<file path="src/rtl/bram_if_pkg.sv">
// Shared definitions for users of the 64 KiB byte-wide block RAM port.
package bram_if_pkg;

  localparam int ADDR_W = 16;
  localparam int DATA_W = 8;

  localparam logic MEM_READ  = 1'b0;
  localparam logic MEM_WRITE = 1'b1;

  typedef enum logic [1:0] {
    IDLE  = 2'd0,
    WRITE = 2'd1,
    READ  = 2'd2,
    DONE  = 2'd3
  } state_t;

  // Address arithmetic wraps naturally at the top of the 64 KiB space.
  function automatic logic [ADDR_W-1:0] next_addr(input logic [ADDR_W-1:0] a);
    return a + ADDR_W'(1);
  endfunction

endpackage

</file>
<file path="src/rtl/bram_burst_master_if.sv">
// Command, byte-stream and RAM-port signals of the burst master, bundled.
interface bram_burst_master_if;
  import bram_if_pkg::*;

  logic              cmd_valid;
  logic              cmd_ready;
  logic              cmd_write;
  logic [ADDR_W-1:0] cmd_addr;
  logic [ADDR_W-1:0] cmd_len_m1;

  logic [DATA_W-1:0] wr_data;
  logic              wr_valid;
  logic              wr_ready;

  logic [DATA_W-1:0] rd_data;
  logic              rd_valid;
  logic              rd_ready;

  logic              busy;
  logic              done;

  logic              mem_mode;
  logic [ADDR_W-1:0] mem_address;
  logic [DATA_W-1:0] mem_byte_in;
  logic [DATA_W-1:0] mem_byte_out;

  modport master (
    input  cmd_valid, cmd_write, cmd_addr, cmd_len_m1,
    input  wr_data, wr_valid, rd_ready, mem_byte_out,
    output cmd_ready, wr_ready, rd_data, rd_valid,
    output busy, done, mem_mode, mem_address, mem_byte_in
  );

  modport slave (
    output cmd_valid, cmd_write, cmd_addr, cmd_len_m1,
    output wr_data, wr_valid, rd_ready, mem_byte_out,
    input  cmd_ready, wr_ready, rd_data, rd_valid,
    input  busy, done, mem_mode, mem_address, mem_byte_in
  );

endinterface

</file>
<file path="src/rtl/bram_burst_master_skid.sv">
// Two-entry byte FIFO absorbing RAM read latency so the read stream can stall.
module byte_skid_buffer
  import bram_if_pkg::*;
(
  input  logic              clk,
  input  logic              rst,
  input  logic              push,
  input  logic [DATA_W-1:0] din,
  input  logic              pop,
  output logic [DATA_W-1:0] dout,
  output logic              valid,
  output logic [1:0]        occupancy
);

  logic [DATA_W-1:0] head;
  logic [DATA_W-1:0] tail;
  logic [1:0]        occ;
  logic              do_pop;
  logic              do_push;

  assign do_pop  = pop && (occ != 2'd0);
  assign do_push = push && ((occ != 2'd2) || do_pop);

  // head is always the oldest byte, so the output is a plain register.
  always_ff @(posedge clk) begin
    if (rst) begin
      head <= '0;
      tail <= '0;
      occ  <= 2'd0;
    end else begin
      case ({do_push, do_pop})
        2'b10: begin
          if (occ == 2'd0) head <= din;
          else             tail <= din;
          occ <= occ + 2'd1;
        end
        2'b01: begin
          head <= tail;
          occ  <= occ - 2'd1;
        end
        2'b11: begin
          if (occ == 2'd1) begin
            head <= din;
          end else begin
            head <= tail;
            tail <= din;
          end
        end
        default: ;
      endcase
    end
  end

  assign dout      = head;
  assign valid     = (occ != 2'd0);
  assign occupancy = occ;

endmodule

</file>
<file path="src/rtl/bram_burst_master.sv">
// Burst initiator for the byte-wide BRAM: sequences one RAM access per cycle
// for a commanded read or write burst, with a credit-limited read path.
module bram_burst_master
  import bram_if_pkg::*;
(
  input  logic         clk,
  input  logic         rst,
  bram_burst_master_if.master bus
);

  state_t            state;
  logic [ADDR_W-1:0] cur_addr;
  logic [ADDR_W-1:0] remaining;
  logic              inflight;
  logic              issued_all;

  logic [1:0]        occ;
  logic              buf_valid;
  logic [DATA_W-1:0] buf_data;

  logic              pop;
  logic              credit_ok;
  logic              issue;
  logic              wr_fire;
  logic              rd_finish;

  assign pop       = buf_valid && bus.rd_ready;
  // Buffered plus in-flight bytes may never exceed the two buffer slots.
  assign credit_ok = ({1'b0, occ} + {2'b00, inflight}) < (3'd2 + {2'b00, pop});
  assign issue     = (state == READ) && !issued_all && credit_ok;
  assign wr_fire   = (state == WRITE) && bus.wr_valid;
  assign rd_finish = (state == READ) && issued_all && !inflight &&
                     ((occ == 2'd0) || ((occ == 2'd1) && pop));

  always_ff @(posedge clk) begin
    if (rst) begin
      state      <= IDLE;
      cur_addr   <= '0;
      remaining  <= '0;
      inflight   <= 1'b0;
      issued_all <= 1'b0;
    end else begin
      inflight <= issue;
      case (state)
        IDLE: begin
          if (bus.cmd_valid) begin
            cur_addr   <= bus.cmd_addr;
            remaining  <= bus.cmd_len_m1;
            issued_all <= 1'b0;
            state      <= bus.cmd_write ? WRITE : READ;
          end
        end
        WRITE: begin
          if (bus.wr_valid) begin
            cur_addr  <= next_addr(cur_addr);
            remaining <= remaining - ADDR_W'(1);
            if (remaining == '0) state <= DONE;
          end
        end
        READ: begin
          if (issue) begin
            cur_addr  <= next_addr(cur_addr);
            remaining <= remaining - ADDR_W'(1);
            if (remaining == '0) issued_all <= 1'b1;
          end
          if (rd_finish) state <= DONE;
        end
        DONE: state <= IDLE;
        default: state <= IDLE;
      endcase
    end
  end

  // Read data lands on mem_byte_out the cycle after its issue, exactly when
  // inflight is set, so inflight doubles as the buffer push strobe.
  byte_skid_buffer u_skid (
    .clk       (clk),
    .rst       (rst),
    .push      (inflight),
    .din       (bus.mem_byte_out),
    .pop       (pop),
    .dout      (buf_data),
    .valid     (buf_valid),
    .occupancy (occ)
  );

  assign bus.cmd_ready   = (state == IDLE);
  assign bus.busy        = (state != IDLE);
  assign bus.done        = (state == DONE);
  assign bus.wr_ready    = (state == WRITE);
  assign bus.mem_mode    = wr_fire ? MEM_WRITE : MEM_READ;
  assign bus.mem_address = cur_addr;
  assign bus.mem_byte_in = (state == WRITE) ? bus.wr_data : '0;
  assign bus.rd_valid    = buf_valid;
  assign bus.rd_data     = buf_data;

endmodule

</file>
<file path="src/flat_wrapper.sv">
// flat-port wrapper written by rule: the top's interface ports become plain ports
module bram_burst_master_flat import bram_if_pkg::*;
  (clk, rst, bus_cmd_valid, bus_cmd_write, bus_cmd_addr, bus_cmd_len_m1, bus_wr_data, bus_wr_valid, bus_rd_ready, bus_mem_byte_out, bus_cmd_ready, bus_wr_ready, bus_rd_data, bus_rd_valid, bus_busy, bus_done, bus_mem_mode, bus_mem_address, bus_mem_byte_in);
  bram_burst_master_if bus_i ();
  input  logic clk;
  input  logic rst;
  input wire logic [$bits(bus_i.cmd_valid)-1:0] bus_cmd_valid;
  input wire logic [$bits(bus_i.cmd_write)-1:0] bus_cmd_write;
  input wire logic [$bits(bus_i.cmd_addr)-1:0] bus_cmd_addr;
  input wire logic [$bits(bus_i.cmd_len_m1)-1:0] bus_cmd_len_m1;
  input wire logic [$bits(bus_i.wr_data)-1:0] bus_wr_data;
  input wire logic [$bits(bus_i.wr_valid)-1:0] bus_wr_valid;
  input wire logic [$bits(bus_i.rd_ready)-1:0] bus_rd_ready;
  input wire logic [$bits(bus_i.mem_byte_out)-1:0] bus_mem_byte_out;
  output wire logic [$bits(bus_i.cmd_ready)-1:0] bus_cmd_ready;
  output wire logic [$bits(bus_i.wr_ready)-1:0] bus_wr_ready;
  output wire logic [$bits(bus_i.rd_data)-1:0] bus_rd_data;
  output wire logic [$bits(bus_i.rd_valid)-1:0] bus_rd_valid;
  output wire logic [$bits(bus_i.busy)-1:0] bus_busy;
  output wire logic [$bits(bus_i.done)-1:0] bus_done;
  output wire logic [$bits(bus_i.mem_mode)-1:0] bus_mem_mode;
  output wire logic [$bits(bus_i.mem_address)-1:0] bus_mem_address;
  output wire logic [$bits(bus_i.mem_byte_in)-1:0] bus_mem_byte_in;
  assign bus_i.cmd_valid = bus_cmd_valid;
  assign bus_i.cmd_write = bus_cmd_write;
  assign bus_i.cmd_addr = bus_cmd_addr;
  assign bus_i.cmd_len_m1 = bus_cmd_len_m1;
  assign bus_i.wr_data = bus_wr_data;
  assign bus_i.wr_valid = bus_wr_valid;
  assign bus_i.rd_ready = bus_rd_ready;
  assign bus_i.mem_byte_out = bus_mem_byte_out;
  assign bus_cmd_ready = bus_i.cmd_ready;
  assign bus_wr_ready = bus_i.wr_ready;
  assign bus_rd_data = bus_i.rd_data;
  assign bus_rd_valid = bus_i.rd_valid;
  assign bus_busy = bus_i.busy;
  assign bus_done = bus_i.done;
  assign bus_mem_mode = bus_i.mem_mode;
  assign bus_mem_address = bus_i.mem_address;
  assign bus_mem_byte_in = bus_i.mem_byte_in;
  bram_burst_master u_core (.clk(clk), .rst(rst), .bus(bus_i));
endmodule
</file>
<file path="config.mk">
export PLATFORM = ihp-sg13g2
export DESIGN_NAME = bram_burst_master_flat
export DESIGN_NICKNAME = d
export VERILOG_FILES = /design/src/rtl/bram_if_pkg.sv /design/src/rtl/bram_burst_master_if.sv /design/src/rtl/bram_burst_master_skid.sv /design/src/rtl/bram_burst_master.sv /design/src/flat_wrapper.sv
export SDC_FILE = /design/constraint.sdc
export NUM_CORES = 1
export LEC_CHECK = 0
export ABC_CLOCK_PERIOD_IN_PS = 1500
export BUFFER_PORTS_ARGS = -buffer_cell sg13g2_buf_4
export CORE_ASPECT_RATIO = 0.6
export CORE_MARGIN = 22
export CORE_UTILIZATION = 30
export CTS_CLUSTER_DIAMETER = 50
export DETAILED_ROUTE_END_ITERATION = 7
export PLACE_DENSITY = 0.51
export SYNTH_ARGS = -nofsm -noshare
export SYNTH_HDL_FRONTEND = slang
export SYNTH_SLANG_ARGS = --single-unit
</file>
<file path="constraint.sdc">
create_clock -name clk -period 1.5 [get_ports clk]
set_input_delay 0.3 -clock clk [delete_from_list [all_inputs] [get_ports clk]]
set_output_delay 0.3 -clock clk [all_outputs]
set_load 0.01 [all_outputs]
</file>
==> flow_summary.html, run 1 <==
<table>
<tr><th>Metric</th><th>Value</th></tr>
<tr><th colspan="2">Run status</th></tr>
<tr><td>Outcome</td><td>completed</td></tr>
<tr><th colspan="2">Finish</th></tr>
<tr><td>Number of nets in the final layout</td><td>657</td></tr>
<tr><td>Area growth from synthesis to layout</td><td>32.5%</td></tr>
<tr><td>Share of post-route cells with drive strength above 1</td><td>0.206</td></tr>
<tr><td>Area taken by flip-flops and latches</td><td>2650 um2</td></tr>
<tr><td>Final std cells w/o fill</td><td>603</td></tr>
<tr><td>Area occupied by multi-input gates</td><td>3210 um2</td></tr>
<tr><td>Post-route cell area</td><td>~8400 um2</td></tr>
<tr><td>End-of-flow core utilization</td><td>0.408</td></tr>
<tr><td>ANT cells</td><td>0</td></tr>
<tr><td>Number of fill cells</td><td>1310</td></tr>
<tr><th colspan="2">Min path</th></tr>
<tr><td>Launch instance of the worst min-delay path</td><td>rst</td></tr>
<tr><td>Worst hold-check path type</td><td>input port to flip-flop</td></tr>
<tr><td>Capture endpoint of the worst hold path</td><td>u_core.issued_all$_SDFFE_PP0P_</td></tr>
<tr><td>Hold path cells</td><td>2</td></tr>
<tr><th colspan="2">Synthesis</th></tr>
<tr><td>Area fraction in and, or, nand and nor cells after synthesis</td><td>0.271</td></tr>
<tr><td>Area fraction in compound gates after synthesis</td><td>0.179</td></tr>
<tr><td>Mapped Area</td><td>about 6300 um2</td></tr>
<tr><td>Synth area leader</td><td>dfrbpq_1</td></tr>
<tr><td>Sequential element share of the synthesized area</td><td>0.420</td></tr>
<tr><td>Mapped Avg Cell Area</td><td>14.5 um2</td></tr>
<tr><td>Cell types occupying the most area after synthesis</td><td>dfrbpq_1 (42%), nor2_1 (6.2%), a21oi_1 (6.2%)</td></tr>
<tr><td>Top post-synthesis cells by count</td><td>dfrbpq_1 (54), nor2_1 (54), a21oi_1 (43)</td></tr>
<tr><td>Xor-xnor portion of the synthesized cell area</td><td>0.00230</td></tr>
<tr><td>Multiplexer area fraction after synthesis</td><td>0.0547</td></tr>
<tr><td>Unique masters post-synth</td><td>33</td></tr>
<tr><td>Total number of yosys warnings</td><td>1</td></tr>
<tr><td>Number of synthesized register bits</td><td>54</td></tr>
<tr><td>Syn Inst Count</td><td>434</td></tr>
<tr><td>Synth top area share</td><td>0.420</td></tr>
<tr><td>Top flip-flop cell by instance count after synthesis</td><td>dfrbpq_1</td></tr>
<tr><td>Combinational family with the most area after synthesis</td><td>simple AND/OR/NAND/NOR gates</td></tr>
<tr><th colspan="2">Worst setup path</th></tr>
<tr><td>Arrival time at the worst endpoint</td><td>1.43 ns</td></tr>
<tr><td>Kind of end point of the critical path</td><td>flip-flop</td></tr>
<tr><td>Worst Setup Path Type</td><td>flip-flop to flip-flop</td></tr>
<tr><td>Required time of the worst setup path</td><td>1.54 ns</td></tr>
<tr><td>Number of cells traversed by the worst register-to-register path</td><td>7</td></tr>
<tr><td>Worst-path fanout max</td><td>7</td></tr>
<tr><td>Worst r2r dst</td><td>u_core.bus.mem_address[10]$_SDFFE_PP0P_</td></tr>
<tr><td>Critical path's slowest cell</td><td>dfrbpq_1</td></tr>
<tr><td>Critical R2R Launch</td><td>u_core.bus.mem_address[2]$_SDFFE_PP0P_</td></tr>
<tr><td>CP Cell Sequence</td><td>nand4_1 -&gt; buf_4 -&gt; or2_1 -&gt; nor2_2 -&gt; nand3_1 -&gt; a21o_1 -&gt; a221oi_1</td></tr>
<tr><td>Largest incremental delay on the critical path</td><td>between 0.2 and 0.3 ns</td></tr>
<tr><td>Reg2reg setup slack</td><td>0.11 ns</td></tr>
<tr><td>Kind of launch point of the worst setup path</td><td>flip-flop</td></tr>
<tr><th colspan="2">Routing</th></tr>
<tr><td>Via Count</td><td>3451</td></tr>
<tr><td>DR vias/cell</td><td>5.72</td></tr>
<tr><td>Detail Route Metal4 WL</td><td>238 um</td></tr>
<tr><td>Routed WL</td><td>16300 um</td></tr>
<tr><td>Final routed wire length divided by cell count</td><td>roughly 27 um</td></tr>
<tr><td>Number of routed nets with antenna violations</td><td>0</td></tr>
<tr><td>Total Metal3 wirelength after detailed routing</td><td>around 7800 um</td></tr>
<tr><td>Metal2 Routed Length</td><td>8270 um</td></tr>
<tr><td>1st-iter DRT viols</td><td>141</td></tr>
<tr><td>Pre-antenna DRT Iters</td><td>4</td></tr>
<tr><td>Number of design rule violations left after detail routing</td><td>0</td></tr>
<tr><th colspan="2">Placement</th></tr>
<tr><td>Post-DP HPWL</td><td>13600 um</td></tr>
<tr><td>Cell count after placement</td><td>approximately 590</td></tr>
<tr><td>Quantity of I/O buffers inserted on ports</td><td>91</td></tr>
<tr><td>Total placed instance area</td><td>around 8100 um2</td></tr>
<tr><td>Final weighted congestion of routability-driven global placement</td><td>0.512</td></tr>
<tr><th colspan="2">CTS</th></tr>
<tr><td>Clk slew on worst S/H paths</td><td>0.04 ns</td></tr>
<tr><td>Deepest clock path buffer count</td><td>2</td></tr>
<tr><td>Clock Latency Late Sink</td><td>0.18 ns</td></tr>
<tr><td>TritonCTS clock tree</td><td>built</td></tr>
<tr><td>H-Tree Level Count</td><td>3</td></tr>
<tr><td>Number of buffers added to fix hold violations after cts</td><td>0</td></tr>
<tr><td>Clock sinks</td><td>54</td></tr>
<tr><td>Root buffer cell</td><td>buf_8</td></tr>
<tr><td>TritonCTS buffer count</td><td>9</td></tr>
<tr><th colspan="2">Die</th></tr>
<tr><td>Initial core utilization</td><td>0.308</td></tr>
<tr><td>DIE AREA</td><td>36100 um2</td></tr>
<tr><td>Core area</td><td>20500 um2</td></tr>
<tr><td>Number of ports placed on the die boundary</td><td>92</td></tr>
<tr><td>Die width</td><td>roughly 230 um</td></tr>
<tr><td>Die extent in y</td><td>156 um</td></tr>
<tr><td>Standard-cell row count</td><td>29</td></tr>
<tr><td>Well-tap cell count</td><td>0</td></tr>
<tr><th colspan="2">STA</th></tr>
<tr><td>Final hold violations</td><td>0</td></tr>
<tr><td>Finish-stage setup viols</td><td>0</td></tr>
<tr><td>Clock period minus final worst setup slack</td><td>1.39 ns</td></tr>
<tr><td>Maximum clock frequency</td><td>just over 700 MHz</td></tr>
<tr><td>Slew margin rel.</td><td>0.746</td></tr>
<tr><td>Pins over their fanout limit</td><td>0</td></tr>
<tr><td>Period utilisation layout</td><td>0.924</td></tr>
<tr><td>Final slew viol count</td><td>0</td></tr>
<tr><td>Transition at the pin with the smallest max-transition slack</td><td>0.637 ns</td></tr>
<tr><td>Worst hold slack</td><td>0.281 ns</td></tr>
<tr><td>Final Skew</td><td>between 0.004 and 0.005 ns</td></tr>
<tr><th colspan="2">GRT</th></tr>
<tr><td>Global-route wire length before repair</td><td>25300 um</td></tr>
<tr><td>Pin count of the biggest net entering global routing</td><td>9</td></tr>
<tr><td>Aggregate global-route resource usage</td><td>0.0615</td></tr>
<tr><td>Total gr overflow</td><td>0</td></tr>
<tr><td>Antenna violations before repair</td><td>0</td></tr>
<tr><td>Vias in the first global route</td><td>3653</td></tr>
<tr><th colspan="2">Job</th></tr>
<tr><td>Max-cap violation count</td><td>0</td></tr>
<tr><th colspan="2">Power and ir drop</th></tr>
<tr><td>Largest vdd supply drop</td><td>7500 uV</td></tr>
<tr><td>Leakage power total</td><td>0.801 uW</td></tr>
<tr><td>Power density normalized to cell area</td><td>between 400 and 500 nW/um2</td></tr>
<tr><td>Power after layout</td><td>3890 uW</td></tr>
</table>
## metal layers
metal	part of all wire	vias to the layer above	GRT usage
Metal1	-	1847	-
Metal2	0.51	1548	0.143
Metal3	0.48	56	0.107
Metal4	0.015	0	0
Metal5	0	-	0
## worst max path at each step
| stage | depth (start not counted) | startpoint | to | slack (ns) |
|---|---|---|---|---|
| after global placement | 6 | u_core.bus.mem_address[2]$_SDFFE_PP0P_ | u_core.bus.mem_address[10]$_SDFFE_PP0P_ | 0.04 |
| after CTS | 6 | u_core.state[0]$_SDFFE_PP0P_ | bus_cmd_ready | 0.007 |
| after global routing | 7 | u_core.bus.mem_address[1]$_SDFFE_PP0P_ | u_core.bus.mem_address[10]$_SDFFE_PP0P_ | -0.003 |
| after floorplan | 7 | u_core.bus.mem_address[2]$_SDFFE_PP0P_ | u_core.bus.mem_address[15]$_SDFFE_PP0P_ | 0.19 |
| after detailed placement | 6 | u_core.bus.mem_address[2]$_SDFFE_PP0P_ | u_core.bus.mem_address[10]$_SDFFE_PP0P_ | 0.02 |
| final | 7 | u_core.bus.mem_address[2]$_SDFFE_PP0P_ | u_core.bus.mem_address[10]$_SDFFE_PP0P_ | 0.11 |
## sequential cells by signal, indices dropped and copies added (netlist names)
register / count
u_core.issued_all: 1
u_core.state: 2
u_core.u_skid.occupancy: 2
u_core.inflight: 1
u_core.remaining: 16
u_core.u_skid.tail: 8
u_core.bus.mem_address: 16
u_core.u_skid.dout: 8
## area by class of cell
cell class | instances | area share
multi-input combinational | 321 | 0.385
sequential | 54 | 0.317
timing repair buffer | 138 | 0.208
tie | 54 | 0.0469
clock buffer | 9 | 0.0254
inverter | 25 | 0.0167
clock inverter | 2 | 0.00130
## through the flow
stage,setup TNS [ns],setup slack [ns]
after floorplan,0,0.192
after global placement,0,0.0384
after detailed placement,0,0.0246
after CTS,0,0.00696
after global routing,-0.00588,-0.00294
final,0,0.114
## critical path: cells and delay by family, from the launching register on
family	cells	cell delay [ns]
flip-flops	1	0.25
AND/OR/NAND/NOR	4	0.59
buffers and inverters	1	0.12
AO/OA/AOI/OAI	2	0.29
## kinds of logic (layout without fill, tap and decap cells)
family	after synthesis	count (layout)
xor gates and xnor gates	1	1
AOI/OAI and AO/OA	111	111
and+or+nand+nor	190	190
DFF	54	54
buffers and inverters	58	174
other	1	54
muxes	19	19
## placed cells by master (no fill, tap or decap), drive strengths merged
| cell | count |
|---|---|
| a21o | 9 |
| a21oi | 43 |
| a221oi | 13 |
| a22oi | 9 |
| and2 | 24 |
| and3 | 4 |
| and4 | 5 |
| buf | 147 |
| dfrbpq | 54 |
| inv | 27 |
| mux2 | 19 |
| nand2 | 25 |
| nand2b | 10 |
| nand3 | 7 |
| nand3b | 2 |
| nand4 | 6 |
| nor2 | 56 |
| nor2b | 8 |
| nor3 | 23 |
| nor4 | 11 |
| o21ai | 37 |
| or2 | 5 |
| or3 | 3 |
| or4 | 1 |
| tiehi | 54 |
| xnor2 | 1 |
## report_power, final
part / internal [uW] / total [uW] / switching, uW
clock network: 446 / 821 / 374
registers: 2130 / 2220 / 93.6
logic: 402 / 849 / 446
## repair_timing
action                                 in CTS  in global routing
endpoints found under the hold margin       0                  0
setup buffers                               0                  1
gates resized for setup                     0                  5
setup endpoints to repair                   0                 17
(Power assumes the default switching activity.)
==> run 2: changes to the inputs <==
--- a/config.mk
+++ b/config.mk
@@ -8,11 +8,11 @@
 export ABC_CLOCK_PERIOD_IN_PS = 1500
 export BUFFER_PORTS_ARGS = -buffer_cell sg13g2_buf_4
 export CORE_ASPECT_RATIO = 0.6
-export CORE_MARGIN = 22
-export CORE_UTILIZATION = 30
+export CORE_UTILIZATION = 55
 export CTS_CLUSTER_DIAMETER = 50
 export DETAILED_ROUTE_END_ITERATION = 7
-export PLACE_DENSITY = 0.51
+export PLACE_DENSITY = 0.84
+export SLEW_MARGIN = 20
 export SYNTH_ARGS = -nofsm -noshare
 export SYNTH_HDL_FRONTEND = slang
 export SYNTH_SLANG_ARGS = --single-unit
==> run 2 against run 1 <==
- critical path type unchanged
- critical path depth stayed put
- global-route usage is 4.0 points higher
- sequential share of layout area is 0.36 points higher
- total power is 7.2% lower
- largest cell class unchanged
- critical endpoint unchanged
- first-iteration DRC count is 140% higher
- clock power is 35% lower
- non-clock buffer count is 2 lower
- via count is 8.0% higher
- sequential power hardly changed
- die area is 43% lower
==> flow_summary.html, run 2 (synthesized netlist as in run 1, its figures left out) <==
<table>
<tr><th>Metric</th><th>Value</th></tr>
<tr><th colspan="2">Routing</th></tr>
<tr><td>1st-iter DRT viols</td><td>341 (+140%)</td></tr>
<tr><td>Routed WL</td><td>15300 um (-6.2%)</td></tr>
<tr><td>Via Count</td><td>3728 (+8.0%)</td></tr>
<tr><td>Pre-antenna DRT Iters</td><td>5 (+1)</td></tr>
<tr><td>Detail Route Metal4 WL</td><td>780 um (+230%)</td></tr>
<tr><td>Number of routed nets with antenna violations</td><td>0 (unchanged)</td></tr>
<tr><td>Final routed wire length divided by cell count</td><td>25.5 um (-5.9%)</td></tr>
<tr><td>Metal2 Routed Length</td><td>6970 um (-16%)</td></tr>
<tr><td>Total Metal3 wirelength after detailed routing</td><td>7510 um (-3.9%)</td></tr>
<tr><td>DR vias/cell</td><td>6.20 (+8.4%)</td></tr>
<tr><td>Number of design rule violations left after detail routing</td><td>0 (unchanged)</td></tr>
<tr><th colspan="2">Die</th></tr>
<tr><td>Well-tap cell count</td><td>0 (unchanged)</td></tr>
<tr><td>Die extent in y</td><td>118 um (-25%)</td></tr>
<tr><td>Die width</td><td>173 um (-25%)</td></tr>
<tr><td>Core area</td><td>10900 um2 (-47%)</td></tr>
<tr><td>Initial core utilization</td><td>0.577 (+0.269)</td></tr>
<tr><td>Standard-cell row count</td><td>21 (-28%)</td></tr>
<tr><td>DIE AREA</td><td>20400 um2 (-43%)</td></tr>
<tr><td>Number of ports placed on the die boundary</td><td>92 (unchanged)</td></tr>
<tr><th colspan="2">CTS</th></tr>
<tr><td>Root buffer cell</td><td>buf_4</td></tr>
<tr><td>Clk slew on worst S/H paths</td><td>0.05 ns (about the same)</td></tr>
<tr><td>Deepest clock path buffer count</td><td>2 (unchanged)</td></tr>
<tr><td>TritonCTS clock tree</td><td>built</td></tr>
<tr><td>H-Tree Level Count</td><td>3 (unchanged)</td></tr>
<tr><td>Clock Latency Late Sink</td><td>0.24 ns (+0.06 ns)</td></tr>
<tr><td>TritonCTS buffer count</td><td>9 (unchanged)</td></tr>
<tr><td>Clock sinks</td><td>54 (unchanged)</td></tr>
<tr><th colspan="2">Worst setup path</th></tr>
<tr><td>Reg2reg setup slack</td><td>0.08 ns (-0.03 ns)</td></tr>
<tr><td>Arrival time at the worst endpoint</td><td>1.51 ns (+0.08 ns)</td></tr>
<tr><td>Launch point of the critical path</td><td>u_core.bus.mem_address[0]$_SDFFE_PP0P_</td></tr>
<tr><td>Worst Setup Path Type</td><td>flip-flop to flip-flop</td></tr>
<tr><td>Worst r2r dst</td><td>u_core.bus.mem_address[10]$_SDFFE_PP0P_</td></tr>
<tr><td>Critical path capture point</td><td>u_core.bus.mem_address[10]$_SDFFE_PP0P_</td></tr>
<tr><td>Number of cells traversed by the worst register-to-register path</td><td>7 (unchanged)</td></tr>
<tr><td>Required time of the worst setup path</td><td>1.59 ns (+0.05 ns)</td></tr>
<tr><td>Worst-path fanout max</td><td>7 (unchanged)</td></tr>
<tr><td>Kind of launch point of the worst setup path</td><td>flip-flop</td></tr>
<tr><td>Critical R2R Launch</td><td>u_core.bus.mem_address[0]$_SDFFE_PP0P_</td></tr>
<tr><td>Kind of end point of the critical path</td><td>flip-flop</td></tr>
<tr><th colspan="2">STA</th></tr>
<tr><td>Final hold violations</td><td>0 (unchanged)</td></tr>
<tr><td>Period utilisation layout</td><td>0.947 (+0.0230)</td></tr>
<tr><td>Transition at the pin with the smallest max-transition slack</td><td>0.398 ns (-0.239 ns)</td></tr>
<tr><td>Worst hold slack</td><td>0.241 ns (-0.0399 ns)</td></tr>
<tr><td>Slew margin rel.</td><td>0.841 (+0.0953)</td></tr>
<tr><td>Final slew viol count</td><td>0 (unchanged)</td></tr>
<tr><td>Finish-stage setup viols</td><td>0 (unchanged)</td></tr>
<tr><td>Worst setup slack after layout</td><td>0.0795 ns (-0.0345 ns)</td></tr>
<tr><td>Pins over their fanout limit</td><td>0 (unchanged)</td></tr>
<tr><td>Clock period minus final worst setup slack</td><td>1.42 ns (+0.0345 ns)</td></tr>
<tr><td>Maximum clock frequency</td><td>704 MHz (-2.4%)</td></tr>
<tr><td>Setup repair after global routing missed its margin</td><td>no</td></tr>
<tr><td>Final Skew</td><td>0.00879 ns (+0.00382 ns)</td></tr>
<tr><th colspan="2">GRT</th></tr>
<tr><td>Pin count of the biggest net entering global routing</td><td>9 (unchanged)</td></tr>
<tr><td>Global-route wire length before repair</td><td>24100 um (-4.9%)</td></tr>
<tr><td>Antenna violations before repair</td><td>0 (unchanged)</td></tr>
<tr><td>Aggregate global-route resource usage</td><td>0.102 (+0.0401)</td></tr>
<tr><td>Vias in the first global route</td><td>3712 (+1.6%)</td></tr>
<tr><td>Total gr overflow</td><td>0 (unchanged)</td></tr>
<tr><th colspan="2">Placement</th></tr>
<tr><td>Final weighted congestion of routability-driven global placement</td><td>0.584 (+14%)</td></tr>
<tr><td>Post-DP HPWL</td><td>12400 um (-8.3%)</td></tr>
<tr><td>Quantity of I/O buffers inserted on ports</td><td>91 (unchanged)</td></tr>
<tr><td>Place WS</td><td>-0.00911 ns (-0.0338 ns)</td></tr>
<tr><th colspan="2">Finish</th></tr>
<tr><td>Commonest non-fill, non-tap cell in the layout</td><td>buf_4</td></tr>
<tr><td>End-of-flow core utilization</td><td>0.757 (+0.349)</td></tr>
<tr><td>Area occupied by multi-input gates</td><td>3210 um2 (-0.11%)</td></tr>
<tr><td>ANT cells</td><td>0 (unchanged)</td></tr>
<tr><td>Number of nets in the final layout</td><td>655 (-0.30%)</td></tr>
<tr><td>Number of fill cells</td><td>488 (-63%)</td></tr>
<tr><td>Top library cells by usage in the layout, fill and taps aside</td><td>buf_4 (102), nor2_1 (54), tiehi (54)</td></tr>
<tr><td>Area growth from synthesis to layout</td><td>31.3%</td></tr>
<tr><td>Share of post-route cells with drive strength above 1</td><td>0.213 (+0.00734)</td></tr>
<tr><td>Area taken by flip-flops and latches</td><td>2650 um2 (+0.21%)</td></tr>
<tr><th colspan="2">Power and ir drop</th></tr>
<tr><td>Leakage power total</td><td>0.223 uW (-72%)</td></tr>
<tr><td>Logic pwr share</td><td>0.236 (+0.018)</td></tr>
<tr><td>Power density normalized to cell area</td><td>436 nW/um2 (-6.4%)</td></tr>
<tr><td>Clock share of power</td><td>0.149 (-0.062)</td></tr>
<tr><td>Internal power summed over all cells</td><td>2740 uW (-7.8%)</td></tr>
<tr><td>Power spent charging and discharging nets</td><td>865 uW (-5.4%)</td></tr>
<tr><td>Switching share of power</td><td>0.240 (+0.00467)</td></tr>
<tr><td>Share of total power in sequential cells</td><td>0.615 (+0.044)</td></tr>
<tr><td>Largest vdd supply drop</td><td>5960 uV (-21%)</td></tr>
<tr><th colspan="2">Job</th></tr>
<tr><td>Max-cap violation count</td><td>0 (unchanged)</td></tr>
<tr><th colspan="2">Min path</th></tr>
<tr><td>Worst hold-check path type</td><td>input port to flip-flop</td></tr>
<tr><th colspan="2">Run status</th></tr>
<tr><td>Outcome</td><td>completed</td></tr>
</table>
==> run 2: cell count changes in the layout (fill, tap and decap cells not counted), sizes merged <==
cell / before / now
buf: 147 / 145
==> run 2: layout make-up <==
type / count / area share
multi-input combinational: 321 / 0.388
sequential: 54 / 0.320
timing repair buffer: 136 / 0.211
tie: 54 / 0.0473
inverter: 25 / 0.0169
clock buffer: 9 / 0.0158
clock inverter: 2 / 0.00132
==> run 2: what timing repair did <==
action	in CTS	in global routing
hold buffers	0	0
cloned	0	0
resized for setup	1	8
pin swaps	1	1
endpoints found under the setup margin	11	25
setup buffers	2	2
==> run 2: per-layer routing <==
layer,up-vias,track usage,part of all wire
Metal2,1687,0.236,0.46
Metal1,1836,-,-
Metal3,191,0.176,0.49
Metal5,-,0,0.0029
Metal4,14,0.00136,0.051
==> run 2: critical path, stage by stage (launching register included) <==
cell and delay (ns):
dfrbpq_1 0.24, nand4_1 0.13, buf_2 0.11, or2_1 0.15, nor2_2 0.17, nand3_1 0.16, a21o_1 0.15, a221oi_1 0.17
==> run 2: worst min path at each step <==
stage,start,end,slack (ns),cells past startpoint
global placement,u_core.remaining[14]$_SDFFE_PP0P_,u_core.remaining[14]$_SDFFE_PP0P_,0.30,2
global route,rst,u_core.remaining[14]$_SDFFE_PP0P_,0.21,2
finish,rst,u_core.remaining[14]$_SDFFE_PP0P_,0.24,2
CTS,rst,u_core.remaining[14]$_SDFFE_PP0P_,0.23,2
floorplan,u_core.remaining[14]$_SDFFE_PP0P_,u_core.remaining[14]$_SDFFE_PP0P_,0.28,2
detailed placement,u_core.remaining[14]$_SDFFE_PP0P_,u_core.remaining[14]$_SDFFE_PP0P_,0.30,2
==> run 2: power by group through the flow <==
stage	clock [uW]	sequential [uW]	combinational [uW]
3_3_place_gp	0	2240	800
5_1_grt	595	2230	935
2_1_floorplan	0	2220	474
4_1_cts	548	2210	834
3_5_place_dp	0	2240	828
6_report	537	2220	852
==> run 2: stage by stage <==
step	total power (uW)	TNS [ns]	cell area (um2)	instances
final	3610	0	8280	601
after global placement	3040	0	8060	586
after detailed placement	3070	-0.00911	8060	586
after CTS	3600	0	8220	599
after global routing	3760	0	8280	601
after floorplan	2700	0	6690	487
==> run 3: changes to the inputs <==
--- a/config.mk
+++ b/config.mk
@@ -5,10 +5,11 @@
 export SDC_FILE = /design/constraint.sdc
 export NUM_CORES = 1
 export LEC_CHECK = 0
+export ABC_AREA = 1
 export ABC_CLOCK_PERIOD_IN_PS = 1500
 export BUFFER_PORTS_ARGS = -buffer_cell sg13g2_buf_4
 export CORE_ASPECT_RATIO = 0.6
-export CORE_UTILIZATION = 55
+export CORE_UTILIZATION = 54
 export CTS_CLUSTER_DIAMETER = 50
 export DETAILED_ROUTE_END_ITERATION = 7
 export PLACE_DENSITY = 0.84
==> run 3 against run 2 <==
- the run now ends with setup timing unresolved
- combinational power grew to 3.5 times the previous value
- global-route usage shrank 1.0 points
- total power grew 79%
- die area shrank 5.6%
- register-to-register slack lost 0.09 ns
- core utilization grew 5.1 points
- count of clock-buffer cells in the layout is the same
- critical path depth grew 4
- fmax shrank 6.3%
- sequential share of layout area grew 0.81 points
- synthesized area shrank 9.1%
==> flow_summary.html, run 3 <==
<table>
<tr><th>Metric</th><th>Value</th></tr>
<tr><th colspan="2">Run status</th></tr>
<tr><td>Outcome</td><td>complete, but fails checks</td></tr>
<tr><td>Violated checks</td><td>setup timing</td></tr>
<tr><th colspan="2">Power and ir drop</th></tr>
<tr><td>Leakage power total</td><td>0.180 uW (-19%)</td></tr>
<tr><td>Power density normalized to cell area</td><td>800 nW/um2 (+83%)</td></tr>
<tr><td>Largest vdd supply drop</td><td>6180 uV (+3.6%)</td></tr>
<tr><td>Power after layout</td><td>6470 uW (+79%)</td></tr>
<tr><th colspan="2">Synthesis</th></tr>
<tr><td>Sequential element share of the synthesized area</td><td>0.461 (+0.0418)</td></tr>
<tr><td>Synth top area share</td><td>0.461 (+0.0418)</td></tr>
<tr><td>Top flip-flop cell by instance count after synthesis</td><td>dfrbpq_1</td></tr>
<tr><td>Unique masters post-synth</td><td>24 (-27%)</td></tr>
<tr><td>Top post-synthesis cells by count</td><td>a21oi_1 (67), o21ai_1 (63), dfrbpq_1 (54)</td></tr>
<tr><td>Synth area leader</td><td>dfrbpq_1</td></tr>
<tr><td>Total number of yosys warnings</td><td>1 (unchanged)</td></tr>
<tr><td>Syn Inst Count</td><td>420 (-3.2%)</td></tr>
<tr><td>Mapped Avg Cell Area</td><td>13.7 um2 (-6.0%)</td></tr>
<tr><td>Cell types occupying the most area after synthesis</td><td>dfrbpq_1 (46%), a21oi_1 (11%), o21ai_1 (10%)</td></tr>
<tr><td>Number of synthesized register bits</td><td>54 (unchanged)</td></tr>
<tr><td>Mapped Area</td><td>5730 um2 (-9.1%)</td></tr>
<tr><td>Most numerous cell in the Yosys netlist</td><td>a21oi_1</td></tr>
<tr><th colspan="2">Finish</th></tr>
<tr><td>Commonest non-fill, non-tap cell in the layout</td><td>buf_4</td></tr>
<tr><td>Area growth from synthesis to layout</td><td>41.1%</td></tr>
<tr><td>End-of-flow core utilization</td><td>0.808 (+0.0509)</td></tr>
<tr><td>ANT cells</td><td>0 (unchanged)</td></tr>
<tr><td>Top library cells by usage in the layout, fill and taps aside</td><td>buf_4 (102), a21oi_1 (67), o21ai_1 (63)</td></tr>
<tr><td>Number of nets in the final layout</td><td>681 (+4.0%)</td></tr>
<tr><td>Share of post-route cells with drive strength above 1</td><td>0.230 (+0.0167)</td></tr>
<tr><td>Final std cells w/o fill</td><td>627 (+4.3%)</td></tr>
<tr><td>Area taken by flip-flops and latches</td><td>2660 um2 (+0.21%)</td></tr>
<tr><td>Number of fill cells</td><td>421 (-14%)</td></tr>
<tr><td>Area occupied by multi-input gates</td><td>2630 um2 (-18%)</td></tr>
<tr><th colspan="2">Die</th></tr>
<tr><td>Die width</td><td>168 um (-3.0%)</td></tr>
<tr><td>Core area</td><td>10000 um2 (-8.4%)</td></tr>
<tr><td>Number of ports placed on the die boundary</td><td>92 (unchanged)</td></tr>
<tr><td>DIE AREA</td><td>19300 um2 (-5.6%)</td></tr>
<tr><td>Well-tap cell count</td><td>0 (unchanged)</td></tr>
<tr><td>Die extent in y</td><td>115 um (-2.6%)</td></tr>
<tr><td>Standard-cell row count</td><td>20 (-4.8%)</td></tr>
<tr><td>Initial core utilization</td><td>0.572 (-0.00411)</td></tr>
<tr><th colspan="2">STA</th></tr>
<tr><td>Final Skew</td><td>0.00376 ns (-0.00503 ns)</td></tr>
<tr><td>Final hold violations</td><td>0 (unchanged)</td></tr>
<tr><td>Transition at the pin with the smallest max-transition slack</td><td>0.306 ns (-0.0913 ns)</td></tr>
<tr><td>Pins over their fanout limit</td><td>0 (unchanged)</td></tr>
<tr><td>Final slew viol count</td><td>0 (unchanged)</td></tr>
<tr><td>Slew margin rel.</td><td>0.878 (+0.0364)</td></tr>
<tr><td>Maximum clock frequency</td><td>660 MHz (-6.3%)</td></tr>
<tr><td>Period utilisation layout</td><td>1.01 (+0.0633)</td></tr>
<tr><td>Finish-stage setup viols</td><td>2 (+2)</td></tr>
<tr><td>Clock period minus final worst setup slack</td><td>1.52 ns (+0.0950 ns)</td></tr>
<tr><td>Worst setup slack after layout</td><td>-0.0155 ns (-0.0950 ns)</td></tr>
<tr><td>Setup tns final</td><td>-0.0248 ns (-0.0248 ns)</td></tr>
<tr><td>Setup repair after global routing missed its margin</td><td>yes</td></tr>
<tr><th colspan="2">Placement</th></tr>
<tr><td>Quantity of I/O buffers inserted on ports</td><td>91 (unchanged)</td></tr>
<tr><td>Cell count after placement</td><td>599 (+2.2%)</td></tr>
<tr><td>Final weighted congestion of routability-driven global placement</td><td>0.608 (+4.1%)</td></tr>
<tr><td>Post-DP HPWL</td><td>10500 um (-16%)</td></tr>
<tr><th colspan="2">Worst setup path</th></tr>
<tr><td>Kind of launch point of the worst setup path</td><td>flip-flop</td></tr>
<tr><td>Kind of end point of the critical path</td><td>flip-flop</td></tr>
<tr><td>Largest incremental delay on the critical path</td><td>0.21 ns (-0.03 ns)</td></tr>
<tr><td>Worst Setup Path Type</td><td>flip-flop to flip-flop</td></tr>
<tr><td>Worst-path fanout max</td><td>4 (-3)</td></tr>
<tr><td>Arrival time at the worst endpoint</td><td>1.63 ns (+0.12 ns)</td></tr>
<tr><td>Required time of the worst setup path</td><td>1.62 ns (+0.03 ns)</td></tr>
<tr><td>Critical path's slowest cell</td><td>dfrbpq_2</td></tr>
<tr><td>CP Cell Sequence</td><td>nand2_2 -&gt; nor3_2 -&gt; nand4_1 -&gt; nor3_2 -&gt; nand4_1 -&gt; nor3_2 -&gt; nand2_2 -&gt; nand2_2 -&gt; nand3_1 -&gt; nand2_1 -&gt; a21oi_1</td></tr>
<tr><th colspan="2">CTS</th></tr>
<tr><td>Clock Latency Late Sink</td><td>0.23 ns (about the same)</td></tr>
<tr><td>H-Tree Level Count</td><td>3 (unchanged)</td></tr>
<tr><td>Deepest clock path buffer count</td><td>2 (unchanged)</td></tr>
<tr><td>Clock sinks</td><td>54 (unchanged)</td></tr>
<tr><td>Number of buffers added to fix hold violations after cts</td><td>0 (unchanged)</td></tr>
<tr><td>Clk slew on worst S/H paths</td><td>0.05 ns (about the same)</td></tr>
<tr><td>TritonCTS clock tree</td><td>built</td></tr>
<tr><td>TritonCTS buffer count</td><td>9 (unchanged)</td></tr>
<tr><td>Root buffer cell</td><td>buf_4</td></tr>
<tr><th colspan="2">GRT</th></tr>
<tr><td>Vias in the first global route</td><td>3411 (-8.1%)</td></tr>
<tr><td>Aggregate global-route resource usage</td><td>0.0916 (-0.00998)</td></tr>
<tr><td>Antenna violations before repair</td><td>0 (unchanged)</td></tr>
<tr><td>Global-route wire length before repair</td><td>20400 um (-15%)</td></tr>
<tr><td>Total gr overflow</td><td>0 (unchanged)</td></tr>
<tr><td>Pin count of the biggest net entering global routing</td><td>9 (unchanged)</td></tr>
<tr><th colspan="2">Routing</th></tr>
<tr><td>Via Count</td><td>3352 (-10%)</td></tr>
<tr><td>Number of routed nets with antenna violations</td><td>0 (unchanged)</td></tr>
<tr><td>Number of design rule violations left after detail routing</td><td>0 (unchanged)</td></tr>
<tr><td>Routed WL</td><td>13100 um (-15%)</td></tr>
<tr><td>1st-iter DRT viols</td><td>198 (-42%)</td></tr>
<tr><td>Final routed wire length divided by cell count</td><td>20.8 um (-18%)</td></tr>
<tr><td>DR vias/cell</td><td>5.35 (-14%)</td></tr>
<tr><td>Pre-antenna DRT Iters</td><td>5 (unchanged)</td></tr>
<tr><th colspan="2">Min path</th></tr>
<tr><td>Worst hold-check path type</td><td>input port to flip-flop</td></tr>
<tr><th colspan="2">Job</th></tr>
<tr><td>Max-cap violation count</td><td>0 (unchanged)</td></tr>
</table>
-- run 3: cells by family (layout without fill, tap and decap cells) --
group           Yosys count  count (layout)  share of synthesized area
compound gates          148             148                      0.246
simple gates            141             141                      0.207
buf+inv                  76             230                     0.0835
flops                    54              54                      0.461
other cells               1              54                    0.00127
-- run 3: what timing repair did --
item / in CTS / in global routing
endpoints found under the setup margin: 8 / 41
setup buffers: 0 / 17
pin swaps: 0 / 7
resized for setup: 1 / 20
-- run 3: worst max-delay path: cells and delay by family, from the launching register on --
family / cells / cell delay (ns)
and+or+nand+nor: 10 / 1.13
DFF: 1 / 0.21
AOI/OAI and AO/OA: 1 / 0.05
-- run 3: path summary, 6_finish.rpt --
path	start	cells past startpoint	end	slack, ns
max	u_core.bus.mem_address[1]$_SDFFE_PP0P_	11	u_core.bus.mem_address[15]$_SDFFE_PP0P_	-0.02
min	rst	2	u_core.bus.mem_address[0]$_SDFFE_PP0P_	0.23
max reg2reg	u_core.bus.mem_address[1]$_SDFFE_PP0P_	11	u_core.bus.mem_address[15]$_SDFFE_PP0P_	-0.02
min reg2reg	u_core.u_skid.tail[0]$_SDFFE_PP0P_	2	u_core.u_skid.tail[0]$_SDFFE_PP0P_	0.29
-- run 3: metrics by stage --
step	hold WS, ns	area, um2	setup WS, ns
after floorplan	0.269	6120	0.0473
after global placement	0.279	7770	0.0521
after detailed placement	0.282	7770	-0.0205
after CTS	0.219	7920	0.0225
after global routing	0.213	8090	-0.143
final	0.230	8090	-0.0155
-- run 3: final cells by class --
cell class | instances | area share
Sequential cell | 54 | 0.328
Clock inverter | 2 | 0.00135
Clock buffer | 9 | 0.0161
Timing Repair Buffer | 165 | 0.242
Tie cell | 54 | 0.0484
Multi-Input combinational cell | 289 | 0.325
Inverter | 54 | 0.0395
-- run 3: layer usage --
| layer | routed length (um) | share of wire | track usage |
|---|---|---|---|
| Metal3 | 6070 | 0.46 | 0.150 |
| Metal4 | 454 | 0.035 | 0.000755 |
| Metal5 | 0 | 0 | 0 |
| Metal2 | 6540 | 0.50 | 0.226 |
-- run 3: where the power goes --
group | internal (uW) | switching [uW]
clock | 226 | 308
combinational | 1370 | 1650
sequential | 2650 | 260
total | 4250 | 2220
